### config.mk
export PLATFORM = asap7
export DESIGN_NAME = fp_mul_seq
export DESIGN_NICKNAME = d
export VERILOG_FILES = /design/src/rtl/fpmul_pkg.sv /design/src/rtl/fp_mant_mul_seq.sv /design/src/rtl/fp_mul_seq.sv
export SDC_FILE = /design/constraint.sdc
export NUM_CORES = 1
export LEC_CHECK = 0
export BUFFER_PORTS_ARGS = -buffer_cell BUFx4_ASAP7_75t_R
export CORE_MARGIN = 1
export CORE_UTILIZATION = 54
export CORNER = TC
export DETAILED_ROUTE_END_ITERATION = 7
export MAX_ROUTING_LAYER = M5
export PLACE_DENSITY_LB_ADDON = 0.3
export SKIP_CTS_REPAIR_TIMING = 1
export SYNTH_ARGS = -nofsm -noshare
export SYNTH_HDL_FRONTEND = slang
export SYNTH_SLANG_ARGS = --single-unit
export TNS_END_PERCENT = 5
### constraint.sdc
# times in ps, capacitances in fF
create_clock -name clk -period 450 [get_ports clk]
set_input_delay 45 -clock clk [delete_from_list [all_inputs] [get_ports clk]]
set_output_delay 45 -clock clk [all_outputs]
set_load 1 [all_outputs]
### src/rtl/fpmul_pkg.sv
// Shared types and constants for the sequential floating-point multiplier.
package fpmul_pkg;

  localparam logic [2:0] S_IDLE  = 3'd0;
  localparam logic [2:0] S_CHECK = 3'd1;
  localparam logic [2:0] S_MUL   = 3'd2;
  localparam logic [2:0] S_NORM  = 3'd3;
  localparam logic [2:0] S_ROUND = 3'd4;
  localparam logic [2:0] S_OUT   = 3'd5;

  typedef enum logic [2:0] {CLS_NORM, CLS_ZERO, CLS_DNF, CLS_INF, CLS_NAN} op_class_e;

  localparam int unsigned FLAG_ZF   = 0;
  localparam int unsigned FLAG_DNF  = 1;
  localparam int unsigned FLAG_INF  = 2;
  localparam int unsigned FLAG_NANF = 3;
  localparam int unsigned FLAG_UF   = 4;
  localparam int unsigned FLAG_OF   = 5;
  localparam int unsigned FLAG_W    = 6;

  localparam int unsigned MAX_FMT_W = 128;

  function automatic op_class_e classify(input logic exp_ones, input logic exp_zero,
                                         input logic frac_nz);
    if (exp_ones) return frac_nz ? CLS_NAN : CLS_INF;
    if (exp_zero) return frac_nz ? CLS_DNF : CLS_ZERO;
    return CLS_NORM;
  endfunction

  // Canonical quiet NaN, right-aligned in a MAX_FMT_W vector; callers slice to their width.
  function automatic logic [MAX_FMT_W-1:0] canon_qnan(input int unsigned exp_w,
                                                      input int unsigned man_w);
    logic [MAX_FMT_W-1:0] one;
    one = MAX_FMT_W'(1);
    return (((one << exp_w) - one) << man_w) | (one << (man_w - 1));
  endfunction

endpackage

### src/rtl/fp_mant_mul_seq.sv
// Iterative W x W shift-add multiplier: one multiplier bit per cycle, W cycles after i_start.
module fp_mant_mul_seq
  import fpmul_pkg::*;
#(
  parameter int unsigned W = 24
) (
  input  logic           i_clk,
  input  logic           i_rst_n,
  input  logic           i_start,
  input  logic [W-1:0]   i_a,
  input  logic [W-1:0]   i_b,
  output logic           o_last,
  output logic [2*W-1:0] o_prod
);

  localparam int unsigned CNT_W = $clog2(W);

  logic [2*W-1:0] r_mcand;
  logic [2*W-1:0] r_prod;
  logic [W-1:0]   r_mplier;
  logic [CNT_W-1:0] r_cnt;
  logic           r_busy;
  logic           w_last;

  // High during the final iteration; o_prod is complete from the following cycle.
  assign w_last = r_busy && (r_cnt == CNT_W'(W - 1));

  always_ff @(posedge i_clk or negedge i_rst_n) begin
    if (!i_rst_n) begin
      r_mcand  <= '0;
      r_prod   <= '0;
      r_mplier <= '0;
      r_cnt    <= '0;
      r_busy   <= 1'b0;
    end else if (i_start) begin
      r_mcand  <= {{W{1'b0}}, i_a};
      r_prod   <= '0;
      r_mplier <= i_b;
      r_cnt    <= '0;
      r_busy   <= 1'b1;
    end else if (r_busy) begin
      if (r_mplier[0]) r_prod <= r_prod + r_mcand;
      r_mcand  <= r_mcand << 1;
      r_mplier <= r_mplier >> 1;
      r_cnt    <= r_cnt + CNT_W'(1);
      if (w_last) r_busy <= 1'b0;
    end
  end

  assign o_last = w_last;
  assign o_prod = r_prod;

endmodule

### src/rtl/fp_mul_seq.sv
// Multi-cycle parametrised FP multiplier with valid/ready handshake, RNE rounding and flags.
// Optional round-toward-zero mode (rm port) is enabled by defining FPMUL_RTZ_EN.
module fp_mul_seq
  import fpmul_pkg::*;
#(
  parameter int unsigned EXP_W = 8,
  parameter int unsigned MAN_W = 23,
  parameter int unsigned BIAS  = 2**(EXP_W-1) - 1
) (
  input  logic                   clk,
  input  logic                   rst,
`ifdef FPMUL_RTZ_EN
  input  logic                   rm,
`endif
  input  logic                   in_valid,
  output logic                   in_ready,
  input  logic [EXP_W+MAN_W:0]   a,
  input  logic [EXP_W+MAN_W:0]   b,
  output logic                   out_valid,
  input  logic                   out_ready,
  output logic [EXP_W+MAN_W:0]   p,
  output logic                   zf,
  output logic                   dnf,
  output logic                   inf,
  output logic                   nanf,
  output logic                   uf,
  output logic                   of
);

  localparam int unsigned W     = MAN_W + 1;
  localparam int unsigned FMT_W = 1 + EXP_W + MAN_W;
  localparam int unsigned E_W   = EXP_W + 2;
  localparam logic [MAX_FMT_W-1:0] QNAN_FULL = canon_qnan(EXP_W, MAN_W);
  localparam logic [FMT_W-1:0] QNAN = QNAN_FULL[FMT_W-1:0];
  localparam logic signed [E_W-1:0] EXP_OVF  = E_W'(2**EXP_W - 1);
  localparam logic signed [E_W-1:0] EXP_ZERO = '0;

  logic [2:0]              r_state;
  logic [FMT_W-1:0]        r_a, r_b, r_p;
  logic [FLAG_W-1:0]       r_flags;
  logic signed [E_W-1:0]   r_exp;
  logic                    r_sign;
  logic [MAN_W-1:0]        r_frac;
  logic                    r_guard, r_sticky;

  logic                    w_sa, w_sb, w_sign;
  logic [EXP_W-1:0]        w_ea, w_eb;
  logic [MAN_W-1:0]        w_fa, w_fb;
  op_class_e               w_ca, w_cb;
  logic                    w_any_nan, w_any_inf, w_any_zero, w_any_dnf;
  logic                    w_chk_special;
  logic [FMT_W-1:0]        w_chk_p;
  logic [FLAG_W-1:0]       w_chk_flags;
  logic signed [E_W-1:0]   w_exp_sum;
  logic                    w_mul_start, w_mul_last;
  logic [2*W-1:0]          w_prod;
  logic [MAN_W-1:0]        w_nfrac;
  logic                    w_nguard, w_nsticky;
  logic                    w_rtz, w_inc;
  logic [MAN_W:0]          w_rsum;
  logic signed [E_W-1:0]   w_rexp;
  logic                    w_round_ovf, w_round_unf;
  logic [FMT_W-1:0]        w_round_p;
  logic [FLAG_W-1:0]       w_round_flags;

  assign w_sa = r_a[FMT_W-1];
  assign w_sb = r_b[FMT_W-1];
  assign w_ea = r_a[FMT_W-2:MAN_W];
  assign w_eb = r_b[FMT_W-2:MAN_W];
  assign w_fa = r_a[MAN_W-1:0];
  assign w_fb = r_b[MAN_W-1:0];
  assign w_sign = w_sa ^ w_sb;

  assign w_ca = classify(&w_ea, ~|w_ea, |w_fa);
  assign w_cb = classify(&w_eb, ~|w_eb, |w_fb);
  assign w_any_nan  = (w_ca == CLS_NAN) || (w_cb == CLS_NAN);
  assign w_any_inf  = (w_ca == CLS_INF) || (w_cb == CLS_INF);
  assign w_any_dnf  = (w_ca == CLS_DNF) || (w_cb == CLS_DNF);
  assign w_any_zero = (w_ca == CLS_ZERO) || (w_cb == CLS_ZERO) || w_any_dnf;

  assign w_exp_sum = $signed({2'b00, w_ea}) + $signed({2'b00, w_eb}) - $signed(E_W'(BIAS));

  always_comb begin
    w_chk_special = 1'b1;
    w_chk_p       = '0;
    w_chk_flags   = '0;
    w_chk_flags[FLAG_DNF] = w_any_dnf;
    if (w_any_nan || (w_any_inf && w_any_zero)) begin
      w_chk_p = QNAN;
      w_chk_flags[FLAG_NANF] = 1'b1;
    end else if (w_any_inf) begin
      w_chk_p = {w_sign, {EXP_W{1'b1}}, {MAN_W{1'b0}}};
      w_chk_flags[FLAG_INF] = 1'b1;
    end else if (w_any_zero) begin
      w_chk_p = {w_sign, {(EXP_W + MAN_W){1'b0}}};
      w_chk_flags[FLAG_ZF] = 1'b1;
    end else begin
      w_chk_special = 1'b0;
    end
  end

  assign w_mul_start = (r_state == S_CHECK) && !w_chk_special;

  fp_mant_mul_seq #(
    .W (W)
  ) u_mant_mul (
    .i_clk   (clk),
    .i_rst_n (rst),
    .i_start (w_mul_start),
    .i_a     ({1'b1, w_fa}),
    .i_b     ({1'b1, w_fb}),
    .o_last  (w_mul_last),
    .o_prod  (w_prod)
  );

  // Product lies in [1,4); the hidden bit is either the MSB or the one just below it.
  always_comb begin
    if (w_prod[2*W-1]) begin
      w_nfrac   = w_prod[2*W-2:W];
      w_nguard  = w_prod[W-1];
      w_nsticky = |w_prod[W-2:0];
    end else begin
      w_nfrac   = w_prod[2*W-3:W-1];
      w_nguard  = w_prod[W-2];
      w_nsticky = |w_prod[W-3:0];
    end
  end

`ifdef FPMUL_RTZ_EN
  logic r_rm;
  assign w_rtz = r_rm;
`else
  assign w_rtz = 1'b0;
`endif

  // Hidden bit is always one, so a carry out of the fraction means mantissa 2.0 -> 1.0, e+1.
  assign w_inc  = !w_rtz && r_guard && (r_sticky || r_frac[0]);
  assign w_rsum = {1'b0, r_frac} + {{MAN_W{1'b0}}, w_inc};
  assign w_rexp = r_exp + $signed({{(E_W-1){1'b0}}, w_rsum[MAN_W]});
  assign w_round_ovf = (w_rexp >= EXP_OVF);
  assign w_round_unf = (w_rexp <= EXP_ZERO);

  always_comb begin
    w_round_p     = {r_sign, w_rexp[EXP_W-1:0], w_rsum[MAN_W-1:0]};
    w_round_flags = '0;
    if (w_round_ovf) begin
      w_round_flags[FLAG_OF] = 1'b1;
      if (w_rtz) begin
        w_round_p = {r_sign, {(EXP_W-1){1'b1}}, 1'b0, {MAN_W{1'b1}}};
      end else begin
        w_round_p = {r_sign, {EXP_W{1'b1}}, {MAN_W{1'b0}}};
        w_round_flags[FLAG_INF] = 1'b1;
      end
    end else if (w_round_unf) begin
      w_round_p = {r_sign, {(EXP_W + MAN_W){1'b0}}};
      w_round_flags[FLAG_UF] = 1'b1;
      w_round_flags[FLAG_ZF] = 1'b1;
    end
  end

  always_ff @(posedge clk or negedge rst) begin
    if (!rst) begin
      r_state  <= S_IDLE;
      r_a      <= '0;
      r_b      <= '0;
      r_p      <= '0;
      r_flags  <= '0;
      r_exp    <= '0;
      r_sign   <= 1'b0;
      r_frac   <= '0;
      r_guard  <= 1'b0;
      r_sticky <= 1'b0;
`ifdef FPMUL_RTZ_EN
      r_rm     <= 1'b0;
`endif
    end else begin
      case (r_state)
        S_IDLE: begin
          if (in_valid) begin
            r_a     <= a;
            r_b     <= b;
`ifdef FPMUL_RTZ_EN
            r_rm    <= rm;
`endif
            r_state <= S_CHECK;
          end
        end
        S_CHECK: begin
          r_sign <= w_sign;
          r_exp  <= w_exp_sum;
          if (w_chk_special) begin
            r_p     <= w_chk_p;
            r_flags <= w_chk_flags;
            r_state <= S_OUT;
          end else begin
            r_state <= S_MUL;
          end
        end
        S_MUL: begin
          if (w_mul_last) r_state <= S_NORM;
        end
        S_NORM: begin
          r_frac   <= w_nfrac;
          r_guard  <= w_nguard;
          r_sticky <= w_nsticky;
          r_exp    <= r_exp + $signed({{(E_W-1){1'b0}}, w_prod[2*W-1]});
          r_state  <= S_ROUND;
        end
        S_ROUND: begin
          r_p     <= w_round_p;
          r_flags <= w_round_flags;
          r_state <= S_OUT;
        end
        S_OUT: begin
          if (out_ready) r_state <= S_IDLE;
        end
        default: r_state <= S_IDLE;
      endcase
    end
  end

  assign in_ready  = (r_state == S_IDLE);
  assign out_valid = (r_state == S_OUT);
  assign p    = r_p;
  assign zf   = r_flags[FLAG_ZF];
  assign dnf  = r_flags[FLAG_DNF];
  assign inf  = r_flags[FLAG_INF];
  assign nanf = r_flags[FLAG_NANF];
  assign uf   = r_flags[FLAG_UF];
  assign of   = r_flags[FLAG_OF];

endmodule

==> summary.md, run 1 <==
| Metric | Value |
|---|---|
| Number of input and output port buffers inserted | `107` |
| Share of layout cells above drive strength 1 | `0.339` |
| Number of standard cells after synthesis | `slightly below 2000` |
| Pin count of the biggest net entering global routing | `104` |
| Final routed DRC violation total | `0` |
| Power share of the combinational group | `0.595` |
| CTS sink count | `about 270` |
| Number of global-route vias before repair | `17200` |
| First-pass GRT wire length | `about 8500 um` |
| Global placer's final weighted congestion | `about 0.65` |
| Placeable core region | `between 400 and 500 sq um` |
| Max-slew violation count | `0` |
| Number of cells in the design after placement | `2483` |
| Design internal power | `0.00290 W` |
| Fillers | `around 2400` |
| Via count | `between 15000 and 20000` |
| Final critical-path setup slack | `-29.4 ps` |
| Switching part of the total | `0.412` |
| Crit. End Element | `flip-flop` |
| Final #Nets | `between 2000 and 3000` |
| Cell class contributing the biggest share of worst-path delay | `adder cells` |
| Seq pwr share | `0.291` |
| Max Freq | `~2100 MHz` |
| Hpwl dp | `4030 um` |
| Period utilisation layout | `1.07` |
| Part of the Yosys area used for sequential elements | `0.386` |
| Initial core utilization | `0.545` |
| Router iterations before antenna repair | `6` |
| Count of buffering cells on the critical path with inverters included | `7` |
| Reported leakage power | `~230 nW` |
| Critical Path Most Common Cell | `FAx1_ASAP7_75t_R` |
| Worst hold-check path type | `in2async` |
| Hold Violations, Final | `1` |
| WL final | `between 5000 and 6000 um` |
| Slowest stage cell on the critical path | `DFFASRHQNx1_ASAP7_75t_R` |
| Status | `complete, but fails checks` |
| Aggregate global routing overflow | `0` |
| Latest clock arrival within the worst-skew pair | `around 88 ps` |
| Number of placement rows | `between 80 and 90` |
| Longest Clk Path Bufs | `3` |
| CTS Root Buffer Type | `BUFx8_ASAP7_75t_R` |
| Worst-case headroom to the max-slew limit | `0.319` |
| Area growth from synthesis to final layout | `17.0%` |
| Cell-by-cell listing of the critical path | `XOR2x2, INVx2, NOR2x1, FAx1, INVx1, FAx1, INVx1, FAx1, INVx1, FAx1, INVx1, FAx1, INVx1, FAx1, BUFx3, AOI21x1, OA21x2, AO21x1, AO32x1` |
| Most instantiated flip-flop cell in the synthesis netlist | `DFFASRHQNx1_ASAP7_75t_R` |
| Horiz. Die Dim | `24.0 um` |
| Minimum clock period after layout | `about 480 ps` |
| Unrepaired setup endpoints after global routing | `yes` |
| Average detailed-routed wire length per instance | `2.08 um` |
| Post-detailed-route count of antenna-violating nets | `0` |
| Clock transition at the registers of the reported paths | `around 17 ps` |
| CTS H-Tree Depth | `1` |
| Area enclosed by the die boundary | `between 500 and 600 sq um` |
| Critical path required time | `approximately 530 ps` |
| Final setup viols | `1` |
| Setup CP Type | `reg2reg` |
| Critical Path AT | `~560 ps` |
| Setup clock skew after layout | `9.42 ps` |
| Number of library cell types mapped by synthesis | `between 40 and 50` |
| Slew @ Worst Pin | `218 ps` |
| Top fanout value on the critical path | `2` |
| Via/cell ratio | `about 7.4` |
| Most used cells in the layout excluding fill and tap cells | `267 x DFFASRHQNx1_ASAP7_75t_R, 267 x TIEHIx1_ASAP7_75t_R, 204 x INVx1_ASAP7_75t_R` |
| Total power divided by cell area | `approximately 16000 nW/um^2` |
| Fraction of power consumed by the clock network | `0.114` |
| Number of antenna cells inserted | `0` |
| Net switching power | `around 0.0020 W` |
| Worst vdd rail ir drop | `roughly 9.1 mV` |
| Critical Path Start Type | `flip-flop` |
| DRC marker count from the first detailed-route iteration | `roughly 480` |
| Synth Register Bits | `approximately 270` |
| Warnings, synthesis | `1` |
| Fraction of registers with async set or reset after synthesis | `1.00` |
| Final hold slack | `-0.869 ps` |
| Total Routing Usage GR | `0.142` |
| TritonCTS clock tree | `done` |
| Synthesized area | `~260 sq um` |
| Count of placed standard cells in the final layout, fillers left out | `between 2000 and 3000` |
| Boundary Pins | `108` |
| Post-synthesis average cell area | `between 0.1 and 0.15 sq um` |
| TritonCTS Buffers | `17` |
| Maxcap violations | `0` |
| Violations in the final reports | `hold timing, setup timing` |
| Biggest cell delay along the critical path | `between 60 and 70 ps` |
| Overall die height | `24.0 um` |
-- sequential cells by signal, indices dropped and copies added, names as in the netlist, 6 cells and up --
| register | cells |
|---|---|
| r_exp | 10 |
| u_mant_mul.r_mcand | 48 |
| p | 32 |
| r_a | 32 |
| r_flags | 6 |
| r_b | 32 |
| u_mant_mul.o_prod | 48 |
| u_mant_mul.r_mplier | 24 |
| r_frac | 23 |
-- cells by family (layout without fill, tap and decap cells) --
family,after synthesis,after routing,share of synthesized area
buf+inv,353,590,0.0753
other cells,1,267,0.000167
fa+ha+maj,44,44,0.0240
xor+xnor,114,114,0.0698
simple gates,661,661,0.229
compound gates,523,523,0.215
flops,267,267,0.386
-- routing by layer --
layer  part of all wire  wire length (um)  global-route usage
M2                 0.37              1990               0.264
M3                 0.53              2860               0.235
M4                0.088               480              0.0150
M5                0.021               113              0.0170
M6                    0                 0                   -
M7                    0                 0                   -
-- through the flow --
stage	setup TNS (ps)	power, W	worst slack, ps	cell area [sq um]	util
floorplan	-509	0.00387	-25.9	274	-
global placement	-11.8	0.00429	-11.8	291	0.605
detailed placement	-28.2	0.00434	-28.2	291	0.605
CTS	-30.6	0.00490	-30.6	298	0.620
global route	-77.8	0.00511	-50.4	307	0.638
finish	-29.4	0.00493	-29.4	307	0.638
-- final timing paths --
check                                     from                    to  slack [ps]  cells after the start
hold / removal                             rst     p[10]$_DFFE_PN0P_        -0.9                      3
max in group asynchronous                  rst    r_b[5]$_DFFE_PN0P_         320                      4
min in group clk                         b[21]   r_b[21]$_DFFE_PN0P_           3                      3
setup reg to reg           r_b[24]$_DFFE_PN0P_  r_exp[8]$_DFFE_PN0P_         -29                     19
setup / recovery           r_b[24]$_DFFE_PN0P_  r_exp[8]$_DFFE_PN0P_         -29                     19
hold reg to reg              p[29]$_DFFE_PN0P_     p[29]$_DFFE_PN0P_          58                      1
-- worst register-to-register path, stage delays in order (launching register included) --
cell and delay, ps:
DFFASRHQNx1_ASAP7_75t_R 65, XOR2x2_ASAP7_75t_R 36, INVx2_ASAP7_75t_R 9, NOR2x1_ASAP7_75t_R 14, FAx1_ASAP7_75t_R 22, INVx1_ASAP7_75t_R 17, FAx1_ASAP7_75t_R 25, INVx1_ASAP7_75t_R 18
FAx1_ASAP7_75t_R 23, INVx1_ASAP7_75t_R 17, FAx1_ASAP7_75t_R 23, INVx1_ASAP7_75t_R 18, FAx1_ASAP7_75t_R 25, INVx1_ASAP7_75t_R 20, FAx1_ASAP7_75t_R 30, BUFx3_ASAP7_75t_R 26
AOI21x1_ASAP7_75t_R 8, OA21x2_ASAP7_75t_R 24, AO21x1_ASAP7_75t_R 22, AO32x1_ASAP7_75t_R 32
-- area by class of cell --
type,count,area (sq um),area share
Sequential cell,267,101,0.330
Tie cell,267,11.7,0.0381
Timing Repair Buffer,354,31.6,0.103
Inverter,207,9.13,0.0298
Multi-Input combinational cell,1342,141,0.460
Clock buffer,27,6.72,0.0219
Tap cell,162,4.72,0.0154
Clock inverter,2,0.408,0.00133
-- power groups by stage --
| stage | clock network (W) | logic [W] | registers [W] |
|---|---|---|---|
| 2_1_floorplan | 0 | 0.00252 | 0.00135 |
| 3_3_place_gp | 0 | 0.00285 | 0.00144 |
| 3_5_place_dp | 0 | 0.00289 | 0.00145 |
| 4_1_cts | 0.000564 | 0.00290 | 0.00143 |
| 5_1_grt | 0.000585 | 0.00306 | 0.00146 |
| 6_report | 0.000560 | 0.00294 | 0.00143 |
-- cell usage after synthesis, types with 15 or more instances --
cell / n / area [sq um]
OAI21x1_ASAP7_75t_R: 68 / 7.93
AO21x1_ASAP7_75t_R: 190 / 16.6
OR2x2_ASAP7_75t_R: 54 / 4.72
OR3x1_ASAP7_75t_R: 76 / 6.65
NAND2x1_ASAP7_75t_R: 177 / 15.5
AO32x1_ASAP7_75t_R: 35 / 4.08
MAJx2_ASAP7_75t_R: 37 / 4.86
BUFx2_ASAP7_75t_R: 145 / 10.6
INVx1_ASAP7_75t_R: 207 / 9.05
OR4x1_ASAP7_75t_R: 15 / 1.53
AND3x1_ASAP7_75t_R: 82 / 7.17
OA21x2_ASAP7_75t_R: 66 / 6.74
AND2x2_ASAP7_75t_R: 69 / 6.04
OA211x2_ASAP7_75t_R: 93 / 10.8
AND4x1_ASAP7_75t_R: 32 / 3.27
NOR2x1_ASAP7_75t_R: 121 / 10.6
AOI21x1_ASAP7_75t_R: 24 / 2.80
XNOR2x2_ASAP7_75t_R: 59 / 9.46
XOR2x2_ASAP7_75t_R: 54 / 8.66
DFFASRHQNx1_ASAP7_75t_R: 267 / 101
Power figures use the tool's default switching activity.
==> run 2: changes to the inputs <==
--- a/config.mk
+++ b/config.mk
@@ -13,6 +13,7 @@
 export MAX_ROUTING_LAYER = M5
 export PLACE_DENSITY_LB_ADDON = 0.3
 export SKIP_CTS_REPAIR_TIMING = 1
+export SKIP_LAST_GASP = 1
 export SYNTH_ARGS = -nofsm -noshare
 export SYNTH_HDL_FRONTEND = slang
 export SYNTH_SLANG_ARGS = --single-unit
==> run 2 against run 1 <==
Against the previous run: largest cell class unchanged; sequential share of layout area about the same; the run still ends with hold timing, setup timing unresolved; critical path depth unchanged; setup slack worse by 1.9 ps; critical path type unchanged.
==> summary.md, run 2 (synthesis results as in run 1) <==
| Metric | Value |
|---|---|
| Status | `complete, but fails checks` |
| Violations in the final reports | `hold timing, setup timing` |
| Longest Clk Path Bufs | `3` |
| Number of cells in the design after placement | `~2500` |
| DRC marker count from the first detailed-route iteration | `between 400 and 500` |
| Overall die height | `24.0 um` |
| Final hold slack | `-2.45 ps` |
| DP Worst Slack | `-28.2 ps` |
| Critical path required time | `between 500 and 600 ps` |
| TritonCTS Buffers | `17` |
| Most used cells in the layout excluding fill and tap cells | `267 x DFFASRHQNx1_ASAP7_75t_R, 267 x TIEHIx1_ASAP7_75t_R, 205 x INVx1_ASAP7_75t_R` |
| Share of layout cells above drive strength 1 | `0.337` |
| Reg-to-reg slack, setup | `-31 ps` |
| Final routed DRC violation total | `0` |
| Placeable core region | `a little under 500 sq um` |
| Design internal power | `roughly 0.0029 W` |
| Switching part of the total | `0.412` |
| Global placer's final weighted congestion | `about 0.65` |
| Boundary Pins | `around 110` |
| Initial core utilization | `0.545` |
| Final #Nets | `2531` |
| Final critical-path setup slack | `-31.3 ps` |
| Clock transition at the registers of the reported paths | `approximately 17 ps` |
| Worst-case headroom to the max-slew limit | `0.327` |
| Reported leakage power | `232 nW` |
| Power share of the combinational group | `0.595` |
| CTS sink count | `267` |
| Area enclosed by the die boundary | `approximately 580 sq um` |
| Maxcap violations | `0` |
| CTS Root Buffer Type | `BUFx8_ASAP7_75t_R` |
| Critical Path Start Type | `flip-flop` |
| Net switching power | `between 0.002 and 0.0025 W` |
| Period utilisation layout | `1.07` |
| Slew @ Worst Pin | `215 ps` |
| Setup CP Type | `reg2reg` |
| Crit. End Element | `flip-flop` |
| Router iterations before antenna repair | `6` |
| Seq pwr share | `0.291` |
| CTS H-Tree Depth | `1` |
| Total power divided by cell area | `roughly 16000 nW/um^2` |
| Hold Violations, Final | `1` |
| Area growth from synthesis to final layout | `17.0%` |
| Number of placement rows | `between 80 and 90` |
| Pin count of the biggest net entering global routing | `104` |
| Number of input and output port buffers inserted | `between 100 and 150` |
| Top fanout value on the critical path | `2` |
| Unrepaired setup endpoints after global routing | `yes` |
| First-pass GRT wire length | `~8500 um` |
| Via count | `19400` |
| Final setup viols | `1` |
| TritonCTS clock tree | `done` |
| Worst vdd rail ir drop | `9.05 mV` |
| Horiz. Die Dim | `24.0 um` |
| Post-detailed-route count of antenna-violating nets | `0` |
| Minimum clock period after layout | `roughly 480 ps` |
| Average detailed-routed wire length per instance | `between 2 and 2.5 um` |
| Count of placed standard cells in the final layout, fillers left out | `2628` |
| Setup clock skew after layout | `approximately 9.6 ps` |
| Max-slew violation count | `0` |
| Layout Utilization | `0.638` |
| Via/cell ratio | `roughly 7.4` |
| Number of global-route vias before repair | `17200` |
| Max Freq | `a little over 2000 MHz` |
| WL final | `roughly 5400 um` |
| Latest clock arrival within the worst-skew pair | `88 ps` |
| Number of antenna cells inserted | `0` |
| Total Routing Usage GR | `0.142` |
| Hpwl dp | `4030 um` |
| Aggregate global routing overflow | `0` |
| Critical Path AT | `approximately 560 ps` |
| Final sum of negative setup slack | `-31.3 ps` |
| Fraction of power consumed by the clock network | `0.114` |
| Worst hold-check path type | `in2async` |
## run 2: cell count changes in the layout (fill, tap and decap cells not counted)
cell | previous run | this run
OR3x1_ASAP7_75t_R | 74 | 75
AO21x1_ASAP7_75t_R | 187 | 189
INVx1_ASAP7_75t_R | 204 | 205
INVx3_ASAP7_75t_R | 2 | 1
AO21x2_ASAP7_75t_R | 3 | 1
NOR2x2_ASAP7_75t_R | 2 | 1
OR3x2_ASAP7_75t_R | 2 | 1
NOR2x1_ASAP7_75t_R | 120 | 121
## run 2: worst max-delay path, cell delays in order (launching register included)
cell and delay [ps]:
DFFASRHQNx1_ASAP7_75t_R 65, XOR2x2_ASAP7_75t_R 35, INVx1_ASAP7_75t_R 11, NOR2x1_ASAP7_75t_R 15, FAx1_ASAP7_75t_R 22, INVx1_ASAP7_75t_R 17
FAx1_ASAP7_75t_R 25, INVx1_ASAP7_75t_R 18, FAx1_ASAP7_75t_R 23, INVx1_ASAP7_75t_R 17, FAx1_ASAP7_75t_R 23, INVx1_ASAP7_75t_R 18
FAx1_ASAP7_75t_R 25, INVx1_ASAP7_75t_R 19, FAx1_ASAP7_75t_R 30, BUFx3_ASAP7_75t_R 26, AOI21x1_ASAP7_75t_R 8, OA21x2_ASAP7_75t_R 24
AO21x1_ASAP7_75t_R 22, AO32x1_ASAP7_75t_R 32
## run 2: final timing paths
check	from	endpoint	depth (start not counted)
min reg2reg	p[29]$_DFFE_PN0P_	p[29]$_DFFE_PN0P_	1
max	r_b[24]$_DFFE_PN0P_	r_exp[8]$_DFFE_PN0P_	19
min	rst	p[10]$_DFFE_PN0P_	3
max reg2reg	r_b[24]$_DFFE_PN0P_	r_exp[8]$_DFFE_PN0P_	19
min in group clk	b[21]	r_b[21]$_DFFE_PN0P_	3
max in group asynchronous	rst	r_b[5]$_DFFE_PN0P_	4
## run 2: layout make-up
cell class,count,area (sq um)
Clock buffer,27,6.72
Inverter,207,9.10
Multi-Input combinational cell,1342,141
Fill cell,2399,174
Timing Repair Buffer,354,31.6
Sequential cell,267,101
Tie cell,267,11.7
Tap cell,162,4.72
Clock inverter,2,0.408
## run 2: metal layers
| layer | wire (um) | global-route usage | up-vias |
|---|---|---|---|
| M5 | 118 | 0.0170 | 0 |
| M7 | 0 | - | - |
| M3 | 2850 | 0.235 | 1098 |
| M1 | - | - | 7355 |
| M4 | 488 | 0.0150 | 107 |
| M6 | 0 | - | 0 |
| M2 | 1990 | 0.264 | 10900 |
## run 2: stage by stage
stage / area (sq um) / power, W
after CTS: 298 / 0.00490
after global placement: 291 / 0.00429
after floorplan: 274 / 0.00387
after detailed placement: 291 / 0.00434
final: 307 / 0.00493
after global routing: 307 / 0.00511
## run 2: power by group through the flow
| stage | registers, W | logic, W | clock network [W] |
|---|---|---|---|
| 4_1_cts | 0.00143 | 0.00290 | 0.000564 |
| 3_3_place_gp | 0.00144 | 0.00285 | 0 |
| 6_report | 0.00143 | 0.00293 | 0.000560 |
| 3_5_place_dp | 0.00145 | 0.00289 | 0 |
| 5_1_grt | 0.00146 | 0.00306 | 0.000585 |
| 2_1_floorplan | 0.00135 | 0.00252 | 0 |
==> run 3: changes to the inputs <==
--- a/config.mk
+++ b/config.mk
@@ -6,6 +6,7 @@
 export NUM_CORES = 1
 export LEC_CHECK = 0
 export BUFFER_PORTS_ARGS = -buffer_cell BUFx4_ASAP7_75t_R
+export CORE_ASPECT_RATIO = 0.75
 export CORE_MARGIN = 1
 export CORE_UTILIZATION = 54
 export CORNER = TC
@@ -14,6 +15,7 @@
 export PLACE_DENSITY_LB_ADDON = 0.3
 export SKIP_CTS_REPAIR_TIMING = 1
 export SKIP_LAST_GASP = 1
+export SLEW_MARGIN = 10
 export SYNTH_ARGS = -nofsm -noshare
 export SYNTH_HDL_FRONTEND = slang
 export SYNTH_SLANG_ARGS = --single-unit
==> run 3 against run 2 <==
Against the previous run: die area rose by 0.16%; sequential cell count did not move; power fell by 0.22%; utilization rose by 0.32 points; combinational power barely moved; worst hold slack improved by 6.9 ps; the flow finishes with violations (setup timing); clock skew rose by 1.5 ps.
==> summary.md, run 3 (synthesis results as in run 1) <==
| Metric | Value |
|---|---|
| Status | `complete, but fails checks` |
| Violations in the final reports | `setup timing` |
| Cells on worst reg2reg path | `19` |
| Top fanout value on the critical path | `2` |
| Slew @ Worst Pin | `roughly 230 ps` |
| TritonCTS clock tree | `done` |
| CTS H-Tree Depth | `1` |
| Final setup viols | `10` |
| Number of global-route vias before repair | `17100` |
| Number of cells in the design after placement | `between 2000 and 3000` |
| Via/cell ratio | `7.49` |
| Latest clock arrival within the worst-skew pair | `approximately 90 ps` |
| Critical Path AT | `approximately 550 ps` |
| Boundary Pins | `108` |
| Number of input and output port buffers inserted | `107` |
| Overall die height | `21.1 um` |
| Crit. End Element | `flip-flop` |
| Post-detailed-route count of antenna-violating nets | `0` |
| Worst vdd rail ir drop | `5.56 mV` |
| Number of antenna cells inserted | `0` |
| Pin count of the biggest net entering global routing | `108` |
| Global placer's final weighted congestion | `approximately 0.67` |
| Area growth from synthesis to final layout | `17.3%` |
| Final #Nets | `around 2500` |
| Worst hold-check path type | `in2reg` |
| Setup clock skew after layout | `11.1 ps` |
| Placeable core region | `between 400 and 500 sq um` |
| Layout Utilization | `0.641` |
| WL final | `between 5000 and 6000 um` |
| Area enclosed by the die boundary | `slightly below 600 sq um` |
| Max-slew violation count | `0` |
| Total Routing Usage GR | `0.147` |
| Critical Path Start Type | `flip-flop` |
| Setup CP Type | `reg2reg` |
| Hold Violations, Final | `0` |
| Final routed DRC violation total | `0` |
| Share of layout cells above drive strength 1 | `0.340` |
| Clock transition at the registers of the reported paths | `~16 ps` |
| Placed Instance Area | `292 sq um` |
| Unrepaired setup endpoints after global routing | `yes` |
| DP Worst Slack | `-17.5 ps` |
| Worst hold path cell count | `3` |
| First-pass GRT wire length | `a little under 9000 um` |
| Average detailed-routed wire length per instance | `between 2 and 2.5 um` |
| Period utilisation layout | `1.05` |
| Router iterations before antenna repair | `4` |
| Minimum clock period after layout | `474 ps` |
| Horiz. Die Dim | `27.4 um` |
| Most used cells in the layout excluding fill and tap cells | `267 x DFFASRHQNx1_ASAP7_75t_R, 267 x TIEHIx1_ASAP7_75t_R, 205 x INVx1_ASAP7_75t_R` |
| Hpwl dp | `roughly 4100 um` |
| Reported leakage power | `approximately 230 nW` |
| Max Freq | `2110 MHz` |
| Number of placement rows | `70` |
| Count of placed standard cells in the final layout, fillers left out | `2653` |
| Summed area of non-filler cells in the final layout | `approximately 310 sq um` |
| Maxcap violations | `0` |
| Fillers | `roughly 2400` |
| Critical path required time | `530 ps` |
| Initial core utilization | `0.546` |
| Via count | `19900` |
| Final sum of negative setup slack | `-44.7 ps` |
| Aggregate global routing overflow | `0` |
| Longest Clk Path Bufs | `3` |
| CTS sink count | `~270` |
| TritonCTS Buffers | `16` |
| Final critical-path setup slack | `-24.0 ps` |
| Worst-case headroom to the max-slew limit | `0.288` |
| DRC marker count from the first detailed-route iteration | `481` |
| Total power divided by cell area | `about 16000 nW/um^2` |
| CTS Root Buffer Type | `BUFx8_ASAP7_75t_R` |
[run 3: routing by layer]
layer / vias up / global-route usage / wire length [um]
M7: - / - / 0
M6: 0 / - / 0
M5: 0 / 0.0122 / 122
M4: 128 / 0.0234 / 607
M3: 1339 / 0.226 / 2750
M2: 11000 / 0.290 / 2160
M1: 7378 / - / -
[run 3: power by group]
group          switching [W]  total, W  internal, W
Clock               0.000252  0.000518     0.000267
Combinational        0.00146   0.00296      0.00150
Sequential          0.000343   0.00144      0.00110
[run 3: worst max-delay path, stage by stage, from the launching register on]
cell	delay, ps
DFFASRHQNx1_ASAP7_75t_R	64
XOR2x2_ASAP7_75t_R	33
INVx1_ASAP7_75t_R	10
NOR2x1_ASAP7_75t_R	14
FAx1_ASAP7_75t_R	23
INVx1_ASAP7_75t_R	17
FAx1_ASAP7_75t_R	22
INVx1_ASAP7_75t_R	17
FAx1_ASAP7_75t_R	23
INVx1_ASAP7_75t_R	17
FAx1_ASAP7_75t_R	23
INVx1_ASAP7_75t_R	18
FAx1_ASAP7_75t_R	23
INVx1_ASAP7_75t_R	19
FAx1_ASAP7_75t_R	30
BUFx3_ASAP7_75t_R	26
AOI21x1_ASAP7_75t_R	8
OA21x2_ASAP7_75t_R	27
AO21x1_ASAP7_75t_R	21
AO32x1_ASAP7_75t_R	31
[run 3: path summary, 6_finish.rpt]
check                               startpoint                                 to  slack (ps)
hold reg to reg              p[30]$_DFFE_PN0P_                  p[30]$_DFFE_PN0P_          57
setup reg to reg           r_b[24]$_DFFE_PN0P_               r_exp[8]$_DFFE_PN0P_         -24
hold / removal                           b[26]                r_b[26]$_DFFE_PN0P_           4
min in group asynchronous                  rst  u_mant_mul.o_prod[11]$_DFFE_PN0P_          12
setup / recovery           r_b[24]$_DFFE_PN0P_               r_exp[8]$_DFFE_PN0P_         -24
max in group asynchronous                  rst  u_mant_mul.o_prod[19]$_DFFE_PN0P_         320
[run 3: cell type report]
| cell class | count | area, sq um | share of cell area |
|---|---|---|---|
| Clock inverter | 5 | 0.408 | 0.00133 |
| Timing Repair Buffer | 366 | 33.2 | 0.108 |
| Clock buffer | 23 | 5.69 | 0.0185 |
| Tie cell | 267 | 11.7 | 0.0380 |
| Inverter | 207 | 9.10 | 0.0296 |
| Multi-Input combinational cell | 1342 | 141 | 0.459 |
| Sequential cell | 267 | 101 | 0.329 |
| Tap cell | 176 | 5.13 | 0.0167 |
[run 3: through the flow]
step,total power (W),hold slack (ps)
6_report,0.00492,4.42
3_3_place_gp,0.00432,57.5
5_1_grt,0.00509,-0.729
4_1_cts,0.00488,-28.9
2_1_floorplan,0.00387,23.8
3_5_place_dp,0.00437,57.0
